### config.mk
export PLATFORM = ihp-sg13g2
export DESIGN_NAME = bus_initiator
export DESIGN_NICKNAME = d
export VERILOG_FILES = /design/src/rtl/bus_pkg.sv /design/src/rtl/bus_initiator.sv
export SDC_FILE = /design/constraint.sdc
export NUM_CORES = 1
export LEC_CHECK = 0
export ABC_AREA = 1
export BUFFER_PORTS_ARGS = -buffer_cell sg13g2_buf_2
export CAP_MARGIN = 40
export CORE_ASPECT_RATIO = 0.9
export CORE_MARGIN = 18
export CORE_UTILIZATION = 44
export DETAILED_ROUTE_END_ITERATION = 8
export GPL_ROUTABILITY_DRIVEN = 0
export PLACE_DENSITY = 0.81
export SYNTH_ARGS = -nofsm -noshare
export SYNTH_HDL_FRONTEND = slang
export SYNTH_SLANG_ARGS = --single-unit
### constraint.sdc
create_clock -name clk -period 2.4 [get_ports clk]
set_input_delay 0.48 -clock clk [delete_from_list [all_inputs] [get_ports clk]]
set_output_delay 0.48 -clock clk [all_outputs]
set_load 0.01 [all_outputs]
### src/rtl/bus_pkg.sv
// Shared bus definitions: FSM state encoding and the default address/data
// widths used by the initiator, the address decoder and the peripherals.
package bus_pkg;

  localparam int BUS_ADDR_W = 32;
  localparam int BUS_DATA_W = 32;

  typedef enum logic [1:0] {
    IDLE = 2'd0,
    BUS  = 2'd1,
    RESP = 2'd2
  } bus_state_e;

endpackage

### src/rtl/bus_initiator.sv
// Single-outstanding STB/ACK bus master. Takes one CPU load/store request,
// strobes the peripheral bus until ACK or timeout, then holds the response
// until the CPU takes it.
module bus_initiator
  import bus_pkg::*;
#(
  parameter int ADDR_W  = BUS_ADDR_W,
  parameter int DATA_W  = BUS_DATA_W,
  parameter int TIMEOUT = 255
) (
  input  logic              clk,
  input  logic              reset,
  // CPU request port
  input  logic              req_valid,
  output logic              req_ready,
  input  logic              req_we,
  input  logic [ADDR_W-1:0] req_addr,
  input  logic [DATA_W-1:0] req_wdata,
  // CPU response port
  output logic              resp_valid,
  input  logic              resp_ready,
  output logic [DATA_W-1:0] resp_rdata,
  output logic              resp_err,
  // Peripheral bus
  output logic              STB_O,
  output logic              WE_O,
  output logic [ADDR_W-1:0] ADR_O,
  output logic [DATA_W-1:0] DAT_O,
  input  logic [DATA_W-1:0] DAT_I,
  input  logic              ACK_I
);

  localparam int CNT_W = $clog2(TIMEOUT + 1);
  // Counter value on the last permitted STB cycle; no ACK there means timeout.
  localparam logic [CNT_W-1:0] CNT_LAST = CNT_W'(TIMEOUT - 1);
  localparam logic [CNT_W-1:0] CNT_MAX  = '1;

  bus_state_e        state_q;
  logic [CNT_W-1:0]  cnt_q;
  logic              stb_q;
  logic              we_q;
  logic [ADDR_W-1:0] adr_q;
  logic [DATA_W-1:0] wdat_q;
  logic [DATA_W-1:0] rdata_q;
  logic              err_q;

  // Transaction FSM with registered bus/response outputs and inline timeout counter.
  // NOTE: every register here is updated with <= so all of them see the
  // pre-edge values of each other, regardless of statement order.
  always_ff @(posedge clk or posedge reset) begin
    if (reset) begin
      state_q <= IDLE;
      cnt_q   <= '0;
      stb_q   <= 1'b0;
      we_q    <= 1'b0;
      adr_q   <= '0;
      wdat_q  <= '0;
      rdata_q <= '0;
      err_q   <= 1'b0;
    end else begin
      case (state_q)
        IDLE: begin
          if (req_valid) begin
            we_q    <= req_we;
            adr_q   <= req_addr;
            wdat_q  <= req_wdata;
            cnt_q   <= '0;
            stb_q   <= 1'b1;
            state_q <= BUS;
          end
        end
        BUS: begin
          if (ACK_I) begin
            rdata_q <= we_q ? '0 : DAT_I;
            err_q   <= 1'b0;
            stb_q   <= 1'b0;
            state_q <= RESP;
          end else if (cnt_q == CNT_LAST) begin
            rdata_q <= '0;
            err_q   <= 1'b1;
            stb_q   <= 1'b0;
            state_q <= RESP;
          end else if (cnt_q != CNT_MAX) begin
            cnt_q <= cnt_q + CNT_W'(1);
          end
        end
        RESP: begin
          if (resp_ready) begin
            state_q <= IDLE;
          end
        end
        default: begin
          stb_q   <= 1'b0;
          state_q <= IDLE;
        end
      endcase
    end
  end

  // Handshake flags decode the state register directly; req_ready is also
  // held low for the whole time reset is asserted.
  assign req_ready  = (state_q == IDLE) && !reset;
  assign resp_valid = (state_q == RESP);

  assign resp_rdata = rdata_q;
  assign resp_err   = err_q;
  assign STB_O      = stb_q;
  assign WE_O       = we_q;
  assign ADR_O      = adr_q;
  assign DAT_O      = wdat_q;

endmodule

Yosys cells after proc, flatten, opt, wreduce, memory -nomap -nowiden
Cells that the tools add are included.
{"block": "totals", "register_bits": 109}
{"block": "op_classes", "eq_ne": 10, "muxes": 19, "reduce_logical": 10, "n_bitwise": 1, "n_addsub": 1}
{"operator": "2-to-1 mux 32 bit", "n": 3}
{"operator": "2-to-1 mux 8 bit", "n": 4}
{"operator": "one-hot mux 8 bit (2 select lines)", "n": 1}
{"operator": "adder 8 x 1 -> 8 bit (second input constant)", "n": 1}
{"operator": "equality test 8 bit (second input constant)", "n": 1}
{"operator": "2-to-1 mux 2 bit", "n": 4}
{"operator": "!= test 2 bit (second input constant)", "n": 4}
{"operator": "!= test 8 bit (second input constant)", "n": 1}
{"operator": "one-hot mux 2 bit (3 select lines)", "n": 1}
{"operator": "AND reduction 3 bit", "n": 2}
{"operator": "2-to-1 mux 1 bit", "n": 5}
{"operator": "AND reduction 5 bit", "n": 1}
{"operator": "AND reduction 2 bit", "n": 2}
{"operator": "nonzero test 2 bit", "n": 2}
{"operator": "!= test 3 bit (second input constant)", "n": 1}
{"operator": "one-hot mux 1 bit (3 select lines)", "n": 1}
{"operator": "equality test 2 x 1 -> 1 bit (second input constant)", "n": 1}
{"operator": "equality test 2 bit (second input constant)", "n": 1}
{"operator": "logical NOT 2 bit", "n": 1}
{"operator": "!= test 2 x 1 -> 1 bit (second input constant)", "n": 1}
{"operator": "logical AND 1 bit", "n": 1}
{"operator": "logical NOT 1 bit", "n": 1}
{"operator": "NOT 1 bit", "n": 1}

Depth between registers and ports, before layout
Gate-level depths: netlist of the first run.
{"block": "depth", "ltp_word": 5, "depth_mapped": 9, "depth_no_buf": 8}

Worst setup path after synthesis of the first run
OpenSTA, ideal clock, no wires.
{"block": "synth_timing", "path_kind": "in2reg", "startpoint": "input port req_valid", "endpoint": "register wdat_q[10] (netlist: DAT_O[10])", "n_path_buf": 3, "arrival_ps": 1037, "required_time_ps": 2278, "cell_stages": 5, "setup_slack_ps": 1241, "cell_sequence": "nand3b_1 -> buf_1 -> buf_4 -> buf_4 -> mux2_1"}
{"block": "synth_between", "elab_chain_cells": 1}
{"element": "start, declared", "line_no": "bus_initiator.sv:14", "source": "input logic req_valid,"}
{"element": "AND reduction 2 bit (no line)"}
{"element": "end signal, assigned", "line_no": "bus_initiator.sv:66", "source": "wdat_q <= req_wdata;"}
{"element": "end, declared", "line_no": "bus_initiator.sv:43", "source": "logic [DATA_W-1:0] wdat_q;"}
No other way between the ends.
A chain may end at the register's enable or synchronous reset.

Worst setup path in the final report of the first run
{"block": "layout_timing", "startpoint": "register cnt_q[0]", "endpoint": "register rdata_q[7] (netlist: resp_rdata[7])"}
{"block": "layout_between", "elab_chain_cells": 3}
{"element": "start, declared", "line_no": "bus_initiator.sv:39", "source": "logic [CNT_W-1:0] cnt_q;"}
{"element": "start signal, assigned", "line_no": "bus_initiator.sv:84", "source": "cnt_q <= cnt_q + CNT_W'(1);"}
{"element": "equality test 8 bit", "line_no": "bus_initiator.sv:78", "source": "end else if (cnt_q == CNT_LAST) begin"}
{"element": "nonzero test 2 bit (no line)"}
{"element": "AND reduction 2 bit (no line)"}
{"element": "end signal, assigned", "line_no": "bus_initiator.sv:74", "source": "rdata_q <= we_q ? '0 : DAT_I;"}
{"element": "end, declared", "line_no": "bus_initiator.sv:44", "source": "logic [DATA_W-1:0] rdata_q;"}
No other way between the ends.

==> summary.txt, run 1 <==
Run status
  • Status: complete, but fails checks
  • Failing checks: max-fanout violations

Timing
  • Max Clock Skew: 0.00398 ns
  • RSZ-0062 raised after global routing: false
  • Final period utilization: 57.7%
  • Fin crit period: 1.39 ns
  • Slew margin rel.: 87.4%
  • Achievable Freq: 722 MHz
  • Tightest Pin Transition: 0.315 ns
  • Fin. max-slew vios: 0
  • Max-fanout violation count: 1
  • Fin Setup TNS: 0 ns
  • Final Hold Viols: 0
  • Final Setup Violations: 0

CTS
  • Root Driver: buf_8
  • Clock Sinks: 109
  • Worst skew pair latency: 0.29 ns
  • Clock transition at path regs: 0.03 ns
  • CTS tree: built
  • Cts repair resizes: 0
  • Max Root-Sink Buffers: 2
  • Cts-stage hold buffer count: 0
  • Postcts setup bufs: 0
  • H-tree level count: 4
  • CTS Buf Count: 17

Floorplan
  • CORE AREA: 0.0184 sq mm
  • I/O pins: 203
  • Die height: 166 um
  • Initial core utilization: 44.5%
  • Total Die Area: 0.0298 sq mm
  • Die width: 180 um
  • # Taps: 0
  • FP Rows: 34

Global routing
  • Vias in the first global route: 3689
  • Largest net degree at the start of global routing: 17
  • Gr usage total: 8.22%
  • First-pass GRT wire length: 27.9 mm
  • Grt ovf: 0
  • Initial antenna violation count: 0

Routing
  • Routed WL per cell: 30.0 um
  • DRT Wirelength: 18.6 mm
  • Metal3 Routed Length: 6.48 mm
  • Final antenna-violating net count: 0
  • Drc violations: 0
  • DRT iter0 DRCs: 141
  • Via-to-Cell Ratio: 5.71
  • DRT Pass-1 Iters: 4
  • Metal2 WL: 11.8 mm
  • Metal4 WL post-DR: 369 um
  • Via Count: 3543

Synth
  • Most frequent cell after synthesis: dfrbpq_1
  • Sequential-to-total area share from yosys stat: 65.0%
  • Syn nets: 476
  • Post-synth top area share: 65.0%
  • Distinct cells, synth: 20
  • Gate Count Post-Synth: 374
  • Synthesized flop and latch total: 109
  • Post-synth top area cell: dfrbpq_1
  • Ys Warns: 1
  • Commonest cells in the synthesized netlist: dfrbpq_1 (109), nand2_1 (93), mux2_1 (65)
  • Synthesized area per cell: 22.0 sq um
  • Area contributors post-synth: dfrbpq_1 (65%), mux2_1 (14%), nand2_1 (8.2%)
  • Commonest register cell after synthesis: dfrbpq_1
  • Mapped Area: 0.00822 sq mm

Setup path
  • Req. time, crit path: 2.55 ns
  • Buf+Inv Stages, Crit Path: 3
  • Critical Path End Type: flop
  • CP Cell Sequence: nand2b_1 -> nor2_1 -> nand2_1 -> nand2_1 -> nand2_2 -> buf_1 -> buf_1 -> buf_1 -> nand2_1 -> o21ai_1
  • CP peak stage delay: 0.23 ns
  • CP Max Fanout: 8
  • Crit path kind: flop to flop
  • Reg2reg setup slack: 1.01 ns
  • CP max stage cell: dfrbpq_1
  • Startpoint types: flop
  • Crit path max-delay family: buffers and inverters
  • Critical Path AT: 1.53 ns

Placement
  • Final HPWL DP: 15.3 mm
  • Port Buffers: 202

Final layout
  • Share of cells above drive strength 1: 37.4%
  • Final #Nets: 722
  • Diode count: 0
  • Area of the multi-input gates: 0.00256 sq mm
  • Fill count: 910
  • Area grow syn2layout: 32.5%
  • Core Util, Final: 59.0%
  • Storage element area: 0.00534 sq mm

Min path
  • Worst Hold Class: flop to flop

Power and ir drop
  • PwrDens: 675 mW/mm^2
  • Max IR drop VDD: 0.00945 V
  • Leakage: 562 nW

Job
  • Max-cap violations: 0
power by group:
group	internal, W	switching [W]	total (W)
logic	0.000977	0.000909	0.00189
registers	0.00363	0.000317	0.00395
clock network	0.00100	0.000515	0.00152
final timing paths:
kind / start / end / depth (start not counted)
setup / recovery: cnt_q[0]$_DFFE_PP0P_ / resp_rdata[7]$_DFFE_PP0P_ / 10
hold reg to reg: resp_rdata[14]$_DFFE_PP0P_ / resp_rdata[14]$_DFFE_PP0P_ / 2
max in group asynchronous: reset / resp_rdata[7]$_DFFE_PP0P_ / 5
hold / removal: resp_rdata[14]$_DFFE_PP0P_ / resp_rdata[14]$_DFFE_PP0P_ / 2
min in group asynchronous: reset / cnt_q[6]$_DFFE_PP0P_ / 3
setup reg to reg: cnt_q[0]$_DFFE_PP0P_ / resp_rdata[7]$_DFFE_PP0P_ / 10
flip-flops by register name (all words and copies together), names as in the netlist:
name,cells
state_q,2
resp_err,1
ADR_O,32
WE_O,1
STB_O,1
cnt_q,8
DAT_O,32
resp_rdata,32
layout make-up:
type	count	share of cell area [%]
inverter	10	0.533
sequential	109	49.1
clock buffer	17	6.88
multi-input combinational	235	23.5
timing repair buffer	247	19.9
clock inverter	3	0.150
per-stage QoR:
step                hold slack (ns)  std cells  cell area, sq um  total power, W  setup slack (ns)
floorplan                     0.266        374              8220         0.00494             0.758
global placement              0.280        601             10100         0.00580             0.910
detailed placement            0.283        601             10100         0.00587             0.831
CTS                           0.292        621             10900         0.00741              1.02
global route                  0.309        621             10900         0.00768             0.860
finish                        0.289        621             10900         0.00735              1.01
cell usage in the layout (no fill, tap or decap), types with 10 or more instances in the layout:
cell | synthesis | routed
buf_2 | 4 | 203
dfrbpq_1 | 109 | 109
nand2_1 | 93 | 93
mux2_1 | 65 | 65
buf_1 | 5 | 44
o21ai_1 | 34 | 34
buf_16 | 0 | 16
inv_1 | 9 | 11
nor2_1 | 11 | 11
nand3_1 | 10 | 10
worst min-delay path, stage by stage (launching register included):
cell	delay, ns
dfrbpq_1	0.18
nand2_1	0.04
o21ai_1	0.04
cells by family after synthesis:
group           after synthesis  synth area share [%]
buf+inv                      30                  3.84
flops                       109                  65.0
compound gates               35                  3.86
simple gates                135                  12.9
mux                          65                  14.4
routing by layer:
metal	share of wire [%]	track usage [%]	up-vias
Metal1	-	-	1821
Metal2	63	24.5	1666
Metal3	35	10.2	56
Metal4	2.0	0	0
Metal5	0	0	-
Note: power is estimated with default switching activity, not from simulation.
==> inputs of run 2 (changes only) <==
--- a/config.mk
+++ b/config.mk
@@ -5,7 +5,7 @@
 export SDC_FILE = /design/constraint.sdc
 export NUM_CORES = 1
 export LEC_CHECK = 0
-export ABC_AREA = 1
+export ABC_AREA = 0
 export BUFFER_PORTS_ARGS = -buffer_cell sg13g2_buf_2
 export CAP_MARGIN = 40
 export CORE_ASPECT_RATIO = 0.9
@@ -13,7 +13,7 @@
 export CORE_UTILIZATION = 44
 export DETAILED_ROUTE_END_ITERATION = 8
 export GPL_ROUTABILITY_DRIVEN = 0
-export PLACE_DENSITY = 0.81
+export PLACE_DENSITY = 0.82
 export SYNTH_ARGS = -nofsm -noshare
 export SYNTH_HDL_FRONTEND = slang
 export SYNTH_SLANG_ARGS = --single-unit
==> constraint.sdc (replaced) <==
create_clock -name clk -period 1.15 [get_ports clk]
set_input_delay 0.23 -clock clk [delete_from_list [all_inputs] [get_ports clk]]
set_output_delay 0.23 -clock clk [all_outputs]
set_load 0.01 [all_outputs]
==> summary.txt, run 2 <==
Synth
  • Sequential-to-total area share from yosys stat: 66.2%
  • Simple-Gate Fraction of Synth Area: 7.68%
  • Main combinational cell family by area after synthesis: multiplexers
  • Multiplexer area fraction after synthesis: 14.9%
  • Area contributors post-synth: dfrbpq_1 (66%), mux2_1 (15%), o21ai_1 (4.5%)
  • Distinct cells, synth: 29
  • Ys Warns: 1
  • Mapped Area: 0.00806 sq mm
  • Compound-Gate Fraction of Synth Area: 6.10%
  • Most frequent cell after synthesis: dfrbpq_1
  • Gate Count Post-Synth: 355
  • Commonest register cell after synthesis: dfrbpq_1
  • Post-synth top area share: 66.2%
  • Xor/xnor share of the synthesized area: 0.180%
  • Commonest cells in the synthesized netlist: dfrbpq_1 (109), mux2_1 (66), nand2_1 (40), o21ai_1 (40), inv_1 (39)
  • Synthesized flop and latch total: 109
  • Syn nets: 457
  • Synthesized area per cell: 22.7 sq um
  • Post-synth top area cell: dfrbpq_1

Run status
  • Failing checks: max-fanout violations
  • Status: complete, but fails checks

Floorplan
  • Total Die Area: 0.0294 sq mm
  • Initial core utilization: 45.5%
  • # Taps: 0
  • FP Rows: 33
  • I/O pins: 203
  • CORE AREA: 0.0177 sq mm
  • Die height: 164 um
  • Die width: 179 um

Timing
  • Final period utilization: 92.6%
  • Final Hold Viols: 0
  • Fin Setup TNS: 0 ns
  • Tightest Pin Transition: 0.222 ns
  • Fin crit period: 1.06 ns
  • Max-fanout violation count: 1
  • RSZ-0062 raised after global routing: false
  • Final Setup Violations: 0
  • Max Clock Skew: 0.0146 ns
  • Achievable Freq: 939 MHz
  • Slew margin rel.: 91.2%
  • Fin. max-slew vios: 0

Global routing
  • First-pass GRT wire length: 26.1 mm
  • Gr usage total: 7.88%
  • Grt ovf: 0
  • Largest net degree at the start of global routing: 17
  • Vias in the first global route: 3676
  • Initial antenna violation count: 0

Setup path
  • Crit path kind: flop to flop
  • Req. time, crit path: 1.32 ns
  • Reg2reg setup slack: 0.09 ns
  • Critical Path End Type: flop
  • Buf+Inv Stages, Crit Path: 2
  • Reg2reg end: resp_rdata[22]$_DFFE_PP0P_
  • CP Cell Sequence: and4_2 -> nand4_1 -> a21oi_2 -> buf_4 -> buf_8 -> o21ai_1
  • Crit path max-delay family: simple AND/OR/NAND/NOR gates
  • Critical Path AT: 1.24 ns
  • CP peak stage delay: 0.20 ns
  • Reg2Reg Depth: 6
  • Startpoint types: flop
  • CP Max Fanout: 8
  • RR Startpoint: cnt_q[4]$_DFFE_PP0P_
  • CP max stage cell: dfrbpq_2

Final layout
  • Core Util, Final: 62.5%
  • Share of cells above drive strength 1: 40.6%
  • Final cell count without fillers: 616
  • Design area: 0.0111 sq mm
  • Area grow syn2layout: 37.4%
  • Diode count: 0
  • Fill count: 838
  • Highest-count cells in the layout ignoring fill and taps: buf_2 (214), dfrbpq_1 (108), mux2_1 (66)
  • Final #Nets: 717
  • Commonest non-fill, non-tap cell in the layout: buf_2

Routing
  • Final antenna-violating net count: 0
  • DRT Pass-1 Iters: 4
  • Via Count: 3319
  • DRT iter0 DRCs: 133
  • Routed WL per cell: 28.4 um
  • Via-to-Cell Ratio: 5.39
  • DRT Wirelength: 17.5 mm
  • Drc violations: 0

Min path
  • Worst Hold Class: primary input to flop
  • Min-Delay Endpoint: resp_rdata[21]$_DFFE_PP0P_
  • Hold depth: 3
  • Hold path startpoint: DAT_I[21]

CTS
  • Root Driver: buf_8
  • CTS tree: built
  • Clock transition at path regs: 0.03 ns
  • Cts-stage hold buffer count: 0
  • Max Root-Sink Buffers: 2
  • Clock Sinks: 109
  • Worst skew pair latency: 0.30 ns
  • CTS Buf Count: 17
  • H-tree level count: 4

Power and ir drop
  • Max IR drop VDD: 0.00872 V
  • Leakage: 514 nW
  • PwrDens: 1370 mW/mm^2

Placement
  • Final HPWL DP: 14.4 mm
  • Placed insts: 594
  • Port Buffers: 202
  • Post-DP Area: 0.0103 sq mm

Job
  • Max-cap violations: 0
## run 2: power breakdown
group	internal (W)	switching, W
registers	0.00749	0.000594
logic	0.00223	0.00178
clock network	0.00209	0.00103
total	0.0118	0.00340
## run 2: layout make-up
cell class	instances	area (sq um)	area share (%)
Sequential cell	109	5340	48.2
Multi-Input combinational cell	192	2330	21.0
Timing Repair Buffer	256	2420	21.9
Inverter	39	218	1.97
Clock buffer	17	749	6.77
Clock inverter	3	16.3	0.147
## run 2: logic make-up after synthesis
group	after synthesis
and+or+nand+nor	73
AOI/OAI and AO/OA	52
xor gates and xnor gates	1
DFF	109
muxes	66
buffers and inverters	54
## run 2: worst max-delay path by stage
stage / depth (start not counted) / slack [ns] / end / from
after floorplan: 5 / 0.1 / resp_rdata[0]$_DFFE_PP0P_ / cnt_q[3]$_DFFE_PP0P_
after global routing: 6 / 0.01 / resp_rdata[22]$_DFFE_PP0P_ / state_q[0]$_DFFE_PP0P_
after global placement: 6 / 0.05 / resp_rdata[22]$_DFFE_PP0P_ / cnt_q[4]$_DFFE_PP0P_
after detailed placement: 6 / 0.001 / resp_rdata[2]$_DFFE_PP0P_ / cnt_q[4]$_DFFE_PP0P_
final: 6 / 0.09 / resp_rdata[22]$_DFFE_PP0P_ / cnt_q[4]$_DFFE_PP0P_
after CTS: 6 / 0.006 / resp_rdata[3]$_DFFE_PP0P_ / cnt_q[4]$_DFFE_PP0P_
## run 2: repair_timing
action	CTS	global route
setup buffers	0	2
endpoints found under the setup margin	0	30
gates resized for setup	0	5
## run 2: tightest hold or removal path: stages
cell     delay, ns
buf_2         0.06
nand2_1       0.03
o21ai_1       0.04
## run 2: through the flow
step	setup WS, ns	power [W]	hold slack (ns)
finish	0.0853	0.0152	0.0925
global route	0.0104	0.0159	0.0637
CTS	0.00603	0.0153	0.0735
detailed placement	0.00112	0.0122	0.289
global placement	0.0492	0.0120	0.276
floorplan	0.0998	0.0101	0.287
## run 2: per-layer routing
| layer | vias up | track usage (%) | routed length, um |
|---|---|---|---|
| Metal2 | 1486 | 19.8 | 9710 |
| Metal3 | 42 | 12.4 | 7560 |
| Metal1 | 1791 | - | - |
| Metal4 | 0 | 0.139 | 222 |
| Metal5 | - | 0 | 0 |
==> inputs of run 3 (changes only) <==
--- a/config.mk
+++ b/config.mk
@@ -13,7 +13,7 @@
 export CORE_UTILIZATION = 44
 export DETAILED_ROUTE_END_ITERATION = 8
 export GPL_ROUTABILITY_DRIVEN = 0
-export PLACE_DENSITY = 0.82
+export PLACE_DENSITY = 0.83
 export SYNTH_ARGS = -nofsm -noshare
 export SYNTH_HDL_FRONTEND = slang
 export SYNTH_SLANG_ARGS = --single-unit
==> summary.txt, run 3 (synthesis gave the netlist of run 2 again) <==
CTS
  • Clock transition at path regs: 0.03 ns
  • Cts-stage hold buffer count: 0
  • Clock Sinks: 109
  • Max Root-Sink Buffers: 2
  • Worst skew pair latency: 0.29 ns
  • Root Driver: buf_8
  • CTS Buf Count: 17
  • CTS tree: built
  • H-tree level count: 4

Setup path
  • Crit path kind: flop to flop
  • CP Max Fanout: 7
  • RR Startpoint: state_q[0]$_DFFE_PP0P_
  • Req. time, crit path: 1.32 ns
  • Startpoint types: flop
  • Reg2reg setup slack: 0.09 ns
  • Reg2reg end: ADR_O[19]$_DFFE_PP0P_
  • Reg2Reg Depth: 6
  • Crit path launch: state_q[0]$_DFFE_PP0P_
  • Critical Path AT: 1.24 ns
  • Critical Path End Type: flop

Final layout
  • Share of cells above drive strength 1: 40.2%
  • Area grow syn2layout: 37.0%
  • Highest-count cells in the layout ignoring fill and taps: buf_2 (212), dfrbpq_1 (109), mux2_1 (66)
  • Commonest non-fill, non-tap cell in the layout: buf_2
  • Core Util, Final: 62.3%
  • Final #Nets: 716
  • Diode count: 0

Floorplan
  • CORE AREA: 0.0177 sq mm
  • Die width: 179 um
  • Initial core utilization: 45.5%
  • Total Die Area: 0.0294 sq mm
  • Die height: 164 um
  • I/O pins: 203
  • # Taps: 0
  • FP Rows: 33

Routing
  • Final antenna-violating net count: 0
  • Metal4 WL post-DR: 241 um
  • Via-to-Cell Ratio: 5.57
  • DRT Pass-1 Iters: 4
  • DRT Wirelength: 18.3 mm
  • Metal3 Routed Length: 7.21 mm
  • Routed WL per cell: 29.7 um
  • Metal2 WL: 10.8 mm
  • Via Count: 3423
  • DRT iter0 DRCs: 195
  • Drc violations: 0

Timing
  • Final period utilization: 92.5%
  • Fin. max-slew vios: 0
  • Final WS setup: 0.0859 ns
  • Tightest Pin Transition: 0.231 ns
  • Achievable Freq: 940 MHz
  • Final Hold Viols: 0
  • Max Clock Skew: 0.00550 ns
  • Final Setup Violations: 0
  • Slew margin rel.: 90.8%
  • Fin crit period: 1.06 ns
  • Fin Setup TNS: 0 ns
  • RSZ-0062 raised after global routing: false
  • Max-fanout violation count: 1

Global routing
  • Initial antenna violation count: 0
  • Gr usage total: 8.34%
  • First-pass GRT wire length: 27.5 mm
  • Vias in the first global route: 3693
  • Grt ovf: 0
  • Largest net degree at the start of global routing: 17

Min path
  • Hold depth: 3
  • Worst Hold Class: primary input to flop
  • Hold path startpoint: DAT_I[30]
  • Min-Delay Endpoint: resp_rdata[30]$_DFFE_PP0P_

Power and ir drop
  • PwrDens: 1390 mW/mm^2
  • Leakage: 518 nW
  • Max IR drop VDD: 0.0128 V

Job
  • Max-cap violations: 0

Run status
  • Status: complete, but fails checks
  • Failing checks: max-fanout violations

Placement
  • Port Buffers: 202
  • Place WS: 0.0405 ns
  • Final HPWL DP: 14.9 mm
run 3: per-stage QoR:
stage / area [sq um] / total power [W] / instances / hold WS [ns]
CTS: 11000 / 0.0154 / 615 / 0.0762
floorplan: 8070 / 0.0101 / 355 / 0.287
detailed placement: 10300 / 0.0122 / 595 / 0.289
finish: 11000 / 0.0153 / 615 / 0.0980
global route: 11000 / 0.0160 / 615 / 0.0776
global placement: 10300 / 0.0120 / 595 / 0.285
run 3: worst max-delay path by stage:
stage	slack, ns	to	cells after the start
finish	0.09	ADR_O[19]$_DFFE_PP0P_	6
global route	0.007	ADR_O[19]$_DFFE_PP0P_	6
CTS	0.05	resp_rdata[27]$_DFFE_PP0P_	6
detailed placement	0.04	resp_rdata[0]$_DFFE_PP0P_	6
global placement	0.07	resp_rdata[26]$_DFFE_PP0P_	6
floorplan	0.1	resp_rdata[0]$_DFFE_PP0P_	5
run 3: power by group:
part / switching (W) / internal [W] / total [W]
clock: 0.00106 / 0.00209 / 0.00315
combinational: 0.00183 / 0.00222 / 0.00406
sequential: 0.000609 / 0.00749 / 0.00810
run 3: worst max-delay path, stage by stage (launching register included):
cell	delay, ns
dfrbpq_1	0.22
nor2_1	0.11
nand2_1	0.10
buf_8	0.11
buf_8	0.08
buf_1	0.16
mux2_1	0.17
run 3: layer usage:
layer   share of wire (%)  GRT usage [%]  vias up
Metal5              0.077              0        -
Metal4                1.3          0.108        3
Metal3                 39           11.8       45
Metal2                 59           22.8     1572
Metal1                  -              -     1803
run 3: layout make-up:
type	count	area (sq um)
fillers	829	6680
clock buffers	17	749
inverters	39	218
repair buffers	255	2400
multi-input cells	192	2330
clock inverters	3	16.3
flip-flops and latches	109	5340
run 3: what timing repair did:
item,CTS,global route
setup endpoints to repair,0,28
resized for setup,0,1
setup buffers,0,0
